===== src/rtl/serial_adder_pkg.sv =====
// Shared types for the bit-serial adder.
package serial_adder_pkg;

   typedef enum logic [1:0] {
      StIdle = 2'd0,
      StRun  = 2'd1,
      StDone = 2'd2
   } state_e;

endpackage


===== src/rtl/fullAdder.sv =====
// Dataflow one-bit full adder cell.
module fullAdder (
   input  logic a,
   input  logic b,
   input  logic cin,
   output logic cout,
   output logic s
);

   assign s    = a ^ b ^ cin;
   assign cout = (a & b) | (cin & (a ^ b));

endmodule


===== src/rtl/serial_adder.sv =====
// Bit-serial adder: adds two WIDTH-bit operands plus carry-in, LSB first, one bit per clock
// through a single full-adder cell.
module serial_adder
   import serial_adder_pkg::*;
#(
   parameter int unsigned WIDTH = 8
) (
   input  logic             clk,
   input  logic             rst,
   input  logic             start,
   input  logic [WIDTH-1:0] a,
   input  logic [WIDTH-1:0] b,
   input  logic             cin,
   output logic             busy,
   output logic             done,
   output logic [WIDTH-1:0] s,
   output logic             cout
);

   localparam int unsigned     CntW    = (WIDTH > 1) ? $clog2(WIDTH) : 1;
   localparam logic [CntW-1:0] CntLast = CntW'(WIDTH - 1);

   state_e           state_q, state_d;
   logic [WIDTH-1:0] a_sh_q, a_sh_d;
   logic [WIDTH-1:0] b_sh_q, b_sh_d;
   logic [WIDTH-1:0] s_sh_q, s_sh_d;
   logic [CntW-1:0]  cnt_q, cnt_d;
   logic             carry_q, carry_d;
   logic [WIDTH-1:0] s_q, s_d;
   logic             cout_q, cout_d;

   logic             fa_s, fa_cout;
   logic [WIDTH-1:0] s_shift;

   fullAdder u_fa (
      .a    (a_sh_q[0]),
      .b    (b_sh_q[0]),
      .cin  (carry_q),
      .cout (fa_cout),
      .s    (fa_s)
   );

   // New sum bit enters at the MSB; the truncating cast also covers WIDTH=1, where the
   // result is just fa_s.
   assign s_shift = WIDTH'({fa_s, s_sh_q} >> 1);

   always_comb begin
      state_d = state_q;
      a_sh_d  = a_sh_q;
      b_sh_d  = b_sh_q;
      s_sh_d  = s_sh_q;
      cnt_d   = cnt_q;
      carry_d = carry_q;
      s_d     = s_q;
      cout_d  = cout_q;
      unique case (state_q)
         StIdle: begin
            if (start) begin
               a_sh_d  = a;
               b_sh_d  = b;
               carry_d = cin;
               cnt_d   = '0;
               s_sh_d  = '0;
               state_d = StRun;
            end
         end
         StRun: begin
            carry_d = fa_cout;
            s_sh_d  = s_shift;
            a_sh_d  = a_sh_q >> 1;
            b_sh_d  = b_sh_q >> 1;
            cnt_d   = cnt_q + CntW'(1);
            if (cnt_q == CntLast) begin
               s_d     = s_shift;
               cout_d  = fa_cout;
               // Park the counter so it never exceeds WIDTH-1 for non-power-of-two widths.
               cnt_d   = '0;
               state_d = StDone;
            end
         end
         StDone: state_d = StIdle;
         default: state_d = StIdle;
      endcase
   end

   always_ff @(posedge clk or posedge rst) begin
      if (rst) begin
         state_q <= StIdle;
         a_sh_q  <= '0;
         b_sh_q  <= '0;
         s_sh_q  <= '0;
         cnt_q   <= '0;
         carry_q <= 1'b0;
         s_q     <= '0;
         cout_q  <= 1'b0;
      end else begin
         state_q <= state_d;
         a_sh_q  <= a_sh_d;
         b_sh_q  <= b_sh_d;
         s_sh_q  <= s_sh_d;
         cnt_q   <= cnt_d;
         carry_q <= carry_d;
         s_q     <= s_d;
         cout_q  <= cout_d;
      end
   end

   assign busy = (state_q == StRun);
   assign done = (state_q == StDone);
   assign s    = s_q;
   assign cout = cout_q;

endmodule


===== config.mk =====
export PLATFORM = ihp-sg13g2
export DESIGN_NAME = serial_adder
export DESIGN_NICKNAME = d
export VERILOG_FILES = /design/src/rtl/serial_adder_pkg.sv /design/src/rtl/fullAdder.sv /design/src/rtl/serial_adder.sv
export SDC_FILE = /design/constraint.sdc
export NUM_CORES = 1
export LEC_CHECK = 0
export BUFFER_PORTS_ARGS = -buffer_cell sg13g2_buf_2
export CORE_AREA = 24 24 105 108
export DETAILED_ROUTE_END_ITERATION = 8
export DIE_AREA = 0 0 129 132
export PLACE_DENSITY_LB_ADDON = 0.3
export SYNTH_ARGS = -nofsm -noshare
export SYNTH_HDL_FRONTEND = slang
export SYNTH_HIERARCHICAL = 1
export SYNTH_SLANG_ARGS = --single-unit

===== constraint.sdc =====
create_clock -name clk -period 0.89 [get_ports clk]
set_clock_uncertainty 0.05 [all_clocks]
set_input_delay 0.0445 -clock clk [delete_from_list [all_inputs] [get_ports clk]]
set_output_delay 0.0445 -clock clk [all_outputs]
set_load 0.02 [all_outputs]

==> impl_metrics.py, run 1 <==
metrics = {
    "critical_path": {
        "cp_max_fo": 4,
        "crit_arrival_ps": 990,
        "cpMaxStageDelayCell": "dfrbpq_2",
        "crit_type": "reg2reg",
        "cp-end-kind": "flip-flop",
        "startpoint_type": "flip-flop",
        "critPathRequiredTime_ps": 950,
        "critPathMaxStageDelay_ps": 200,
        "path_cells": "nand2b_2 -> buf_8 -> buf_8 -> mux2_1 -> mux2_1",
    },
    "placed_design": {
        "pre_cts_ws_ps": -28.3,
        "place_hpwl_mm": 3.94,
        "place_congestion": 0.484,
        "dpl-instance-area_mm2": 0.00355,
        "io_buffers": 30,
    },
    "drt": {
        "drc": 0,
        "viasPerCell": 5.94,
        "wl_per_cell_um": 27.6,
        "vias": 1206,
        "routed-wl-metal3_mm": 2.28,
        "wl_metal4_um": 125,
        "drt_iter0_markers": 52,
        "wl_metal2_mm": 3.18,
        "ant_nets": 0,
        "drt_pass1_iterations": 4,
        "wl_mm": 5.60,
    },
    "synth": {
        "synth.net_count": 150,
        "ys_warn_count": 4,
        "ys_top_cells_by_count": "40 x mux2_1, 38 x dfrbpq_1, 12 x inv_1",
        "syn_inst": 130,
        "ys_types": 19,
        "synth_top_cells_by_area": "dfrbpq_1 59%, mux2_1 23%, a22oi_1 3.5%, buf_8 2.3%, inv_1 2.1%",
        "seq_area_frac_synth_pct": 59.5,
        "synth.avg_cell_area_um2": 24.1,
        "ys.flop_type": "dfrbpq_1",
        "synth_top_area_share_pct": 59.5,
        "syn_area_mm2": 0.00313,
        "synth_top_area_cell": "dfrbpq_1",
        "yosysMostFrequentCell": "mux2_1",
        "synth-seq-cells": 38,
    },
    "cts": {
        "ctsRootBufferMaster": "buf_4",
        "clock-sinks": 38,
        "clk_pin_slew_ps": 40,
        "clk_path_buf_depth": 2,
        "numCtsBuffers": 9,
        "clkLatencyLatePin_ps": 220,
        "hold_buffers": 0,
        "cts_tree": "done",
        "cts_htree_levels": 3,
    },
    "timing": {
        "worstMarginPinSlew_ps": 196,
        "setup-tns-final_ps": -497,
        "whs_ps": 23.4,
        "rsz0062_at_grt": "true",
        "timing_hold_violations_final": 0,
        "finalCritPeriodShare_pct": 104,
        "setup_viol": 25,
        "slew_headroom_pct": 92.2,
        "fanout_violations": 0,
        "layout_setup_ws_ps": -39.8,
        "slew_viol_final": 0,
        "fmax_ghz": 1.08,
        "layout_min_cycle_time_ps": 930,
    },
    "floorplanning": {
        "taps": 0,
        "die_width_um": 129,
        "coreArea_mm2": 0.00640,
        "die_y_um": 132,
        "num_rows": 21,
        "die_area_mm2": 0.0170,
        "io_pins": 31,
        "start_util_pct": 48.9,
    },
    "global_routing": {
        "grt_pass1_vias": 1272,
        "overflow": 0,
        "grt_max_degree": 9,
        "track_usage_pct": 4.58,
        "grt_pass1_wl_mm": 8.52,
        "antenna_found_initial": 0,
    },
    "run_status": {
        "status": "finished with violations",
        "violations": "negative setup slack",
    },
    "finish": {
        "seqCellArea_mm2": 0.00187,
        "multi_input_area_mm2": 0.00107,
        "nFillCells": 303,
        "n_antenna_cell": 0,
        "drive_gt1_share_pct": 33.5,
        "finalNetCount": 218,
        "design_area_mm2": 0.00402,
        "area_growth_pct": 28.4,
    },
    "pwr": {
        "p_per_area_mw_per_mm2": 1710,
        "power_leakage_nw": 183,
        "ir_worst_vdd_v": 0.00687,
    },
    "min_path": {
        "hp-class": "in2reg",
    },
    "run": {
        "cap_violations": 0,
    },
}
-- worst max-delay path: cells and delay by family, from the launching register on --
family                 cells  cell delay [ps]
multiplexers               2              230
buffers and inverters      2              180
AND/OR/NAND/NOR            1              150
flip-flops                 1              200
-- path summary, 6_finish.rpt --
path / to / depth (start not counted) / slack (ps) / startpoint
worst max-delay path: b_sh_q[5] / 5 / -40 / state_q[1]
worst min-delay path: a_sh_q[7] / 3 / 20 / a[7]
worst max register to register: b_sh_q[5] / 5 / -40 / state_q[1]
worst min register to register: cout / 1 / 270 / cout
max in group asynchronous: s[5] / 4 / 460 / rst
min in group asynchronous: b_sh_q[1] / 2 / 50 / rst
-- cell usage in the layout, fill, tap and decap left out, drive strengths merged, types with 2 or more instances in the layout --
master  count
a21oi       2
a22oi      10
buf        77
dfrbpq     38
inv        15
mux2       40
nand2       3
nor2        4
nor2b       2
o21ai       6
xnor2       2
-- per-stage QoR --
step,utilization [%],total power [mW],cells
after floorplan,-,5.05,130
after global placement,55.4,5.51,176
after detailed placement,55.4,5.59,176
after CTS,60.5,6.69,197
after global routing,62.8,7.20,203
final,62.8,6.87,203
-- power breakdown --
group | internal, mW | switching, mW | total [mW]
clock network | 0.440 | 0.405 | 0.845
registers | 3.31 | 0.284 | 3.60
logic | 1.51 | 0.921 | 2.43
total | 5.26 | 1.61 | 6.87
-- state kept, by name, indices dropped and copies added (netlist names) --
name / cells
b_sh_q: 8
state_q: 2
s_sh_q: 7
carry_q: 1
cnt_q: 3
cout: 1
s: 8
a_sh_q: 8
-- final cells by class --
cell class / instances / area share (%)
Sequential cell: 38 / 46.4
Timing Repair Buffer: 63 / 20.4
Clock buffer: 14 / 4.15
Multi-Input combinational cell: 73 / 26.6
Inverter: 13 / 2.17
Clock inverter: 2 / 0.271
-- metal layers --
layer,vias up,share of wire (%),track usage [%]
Metal3,21,41,6.67
Metal5,-,0.27,0
Metal4,2,2.2,0
Metal1,630,-,-
Metal2,553,57,12.2
-- timing repair --
action | 4_1_cts | 5_1_grt
cloned | 0 | 0
setup buffers | 6 | 7
resized for setup | 11 | 16
setup endpoints to repair | 28 | 35
pin swaps | 3 | 5
-- logic make-up (layout without fill, tap and decap cells) --
logic type | count (synthesis) | after routing | share of synthesized area, %
AOI/OAI and AO/OA | 18 | 18 | 5.78
xor gates and xnor gates | 2 | 2 | 0.927
buffers and inverters | 19 | 92 | 6.90
DFF | 38 | 38 | 59.5
muxes | 40 | 40 | 23.2
and+or+nand+nor | 13 | 13 | 3.77
Power figures use the tool's default switching activity.
==> run 2, diff against run 1 <==
--- a/config.mk
+++ b/config.mk
@@ -6,9 +6,10 @@
 export NUM_CORES = 1
 export LEC_CHECK = 0
 export BUFFER_PORTS_ARGS = -buffer_cell sg13g2_buf_2
-export CORE_AREA = 24 24 105 108
+export CORE_AREA = 24 24 101 104
 export DETAILED_ROUTE_END_ITERATION = 8
-export DIE_AREA = 0 0 129 132
+export DIE_AREA = 0 0 125 128
+export MAX_ROUTING_LAYER = Metal4
 export PLACE_DENSITY_LB_ADDON = 0.3
 export SYNTH_ARGS = -nofsm -noshare
 export SYNTH_HDL_FRONTEND = slang
==> constraint.sdc (replaced) <==
create_clock -name clk -period 1 [get_ports clk]
set_clock_uncertainty 0.05 [all_clocks]
set_input_delay 0.05 -clock clk [delete_from_list [all_inputs] [get_ports clk]]
set_output_delay 0.05 -clock clk [all_outputs]
set_load 0.02 [all_outputs]
==> impl_metrics.py, run 2 (same netlist as run 1, synthesis figures left out) <==
metrics = {
    "run_status": {
        "status": "finished clean",
    },
    "drt": {
        "drt_pass1_iterations": 4,
        "viasPerCell": 6.00,
        "wl_metal2_mm": 2.65,
        "drt_iter0_markers": 62,
        "vias": 1116,
        "wl_mm": 5.00,
        "wl_metal4_um": 59,
        "drc": 0,
        "ant_nets": 0,
        "routed-wl-metal3_mm": 2.29,
        "wl_per_cell_um": 26.9,
    },
    "timing": {
        "finalCritPeriodShare_pct": 94.6,
        "fmax_ghz": 1.06,
        "setup_viol": 0,
        "fanout_violations": 0,
        "worstMarginPinSlew_ps": 193,
        "timing_hold_violations_final": 0,
        "setup-tns-final_ps": 0,
        "whs_ps": 15.1,
        "slew_headroom_pct": 92.3,
        "layout_min_cycle_time_ps": 946,
        "rsz0062_at_grt": "true",
        "slew_viol_final": 0,
    },
    "floorplanning": {
        "start_util_pct": 53.9,
        "taps": 0,
        "coreArea_mm2": 0.00581,
        "die_y_um": 128,
        "die_area_mm2": 0.0160,
        "num_rows": 20,
        "io_pins": 31,
        "die_width_um": 125,
    },
    "critical_path": {
        "crit_arrival_ps": 1000,
        "path_cells": "nor2b_1 -> and4_2 -> buf_8 -> mux2_1",
        "cp_max_fo": 8,
        "reg2reg_from": "cnt_q[0]",
        "startpoint": "cnt_q[0]",
        "cp-end-kind": "flip-flop",
        "startpoint_type": "flip-flop",
        "crit_type": "reg2reg",
        "crit_family": "simple AND/OR/NAND/NOR gates",
        "critPathRequiredTime_ps": 1050,
        "path_buf_inv": 1,
        "critPathMaxStageDelay_ps": 220,
        "cpMaxStageDelayCell": "and4_2",
    },
    "pwr": {
        "pwr-share-seq_pct": 57.9,
        "ir_worst_vdd_v": 0.0107,
        "pwr-share-clk_pct": 12.2,
        "power_leakage_nw": 157,
        "p_sw_mw": 1.28,
        "switching_share_pct": 23.2,
        "p_int_mw": 4.24,
        "p_per_area_mw_per_mm2": 1520,
        "power_frac_comb_pct": 29.9,
    },
    "finish": {
        "fin_util_pct": 62.4,
        "design_area_mm2": 0.00362,
        "final_cell_mix": "40 x mux2_1, 36 x dfrbpq_1, 35 x buf_2, 14 x inv_1, 12 x buf_1",
        "drive_gt1_share_pct": 28.0,
        "area_growth_pct": 15.6,
        "final_common_cell": "mux2_1",
        "nFillCells": 300,
        "n_antenna_cell": 0,
        "seqCellArea_mm2": 0.00187,
        "multi_input_area_mm2": 0.00106,
        "finalNetCount": 206,
    },
    "placed_design": {
        "place_hpwl_mm": 3.86,
        "io_buffers": 30,
        "place_congestion": 0.631,
        "dpl-instance-area_mm2": 0.00344,
    },
    "cts": {
        "numCtsBuffers": 9,
        "clock-sinks": 38,
        "clkLatencyLatePin_ps": 220,
        "clk_path_buf_depth": 2,
        "cts_htree_levels": 3,
        "clk_pin_slew_ps": 40,
        "cts_tree": "done",
        "ctsRootBufferMaster": "buf_4",
    },
    "global_routing": {
        "grt_max_degree": 9,
        "overflow": 0,
        "track_usage_pct": 6.54,
        "grt_pass1_vias": 1268,
        "antenna_found_initial": 0,
        "grt_pass1_wl_mm": 8.09,
    },
    "run": {
        "cap_violations": 0,
    },
    "min_path": {
        "min-delay-start": "b[7]",
        "hp-class": "in2reg",
    },
}
[run 2: routing by layer]
metal,track usage (%),part of all wire (%),vias to the layer above
Metal2,11.9,53,502
Metal1,-,-,601
Metal4,0,1.2,0
Metal3,7.42,46,13
Metal5,-,0,-
[run 2: what timing repair did]
action | CTS | global route
resized for setup | 2 | 6
setup endpoints to repair | 1 | 23
endpoints found under the hold margin | 1 | 0
pin swaps | 0 | 1
setup buffers | 0 | 1
hold buffers | 1 | 0
cloned | 0 | 0
[run 2: power by group through the flow]
stage          logic (mW)  registers (mW)  clock network (mW)
2_1_floorplan        1.23            3.25                   0
3_3_place_gp         1.58            3.20                   0
3_5_place_dp         1.63            3.21                   0
4_1_cts              1.65            3.20               0.686
5_1_grt              1.82            3.25               0.751
6_report             1.65            3.19               0.675
[run 2: per-stage QoR]
step,power (mW),std cells,worst slack [ps]
2_1_floorplan,4.49,130,31.3
4_1_cts,5.53,185,4.59
3_3_place_gp,4.77,173,26.8
5_1_grt,5.82,186,-12.6
6_report,5.52,186,53.8
3_5_place_dp,4.84,173,14.2
[run 2: path summary, 6_finish.rpt]
kind | slack, ps | cells after the start | end
max | 50 | 4 | s[7]
min | 20 | 3 | b_sh_q[7]
max reg2reg | 50 | 4 | s[7]
min reg2reg | 270 | 1 | s[4]
max in group asynchronous | 520 | 3 | s_sh_q[5]
min in group asynchronous | 120 | 2 | s[7]
[run 2: area by class of cell]
class	instances	share of cell area, %
inverters	13	2.10
clock inverters	2	0.301
repair buffers	51	13.3
multi-input cells	73	29.2
clock buffers	9	3.61
flip-flops and latches	38	51.5
[run 2: worst register-to-register path, stage by stage, from the launching register on]
cell and delay [ps]:
dfrbpq_1 180, nor2b_1 120, and4_2 220, buf_8 100
mux2_1 150
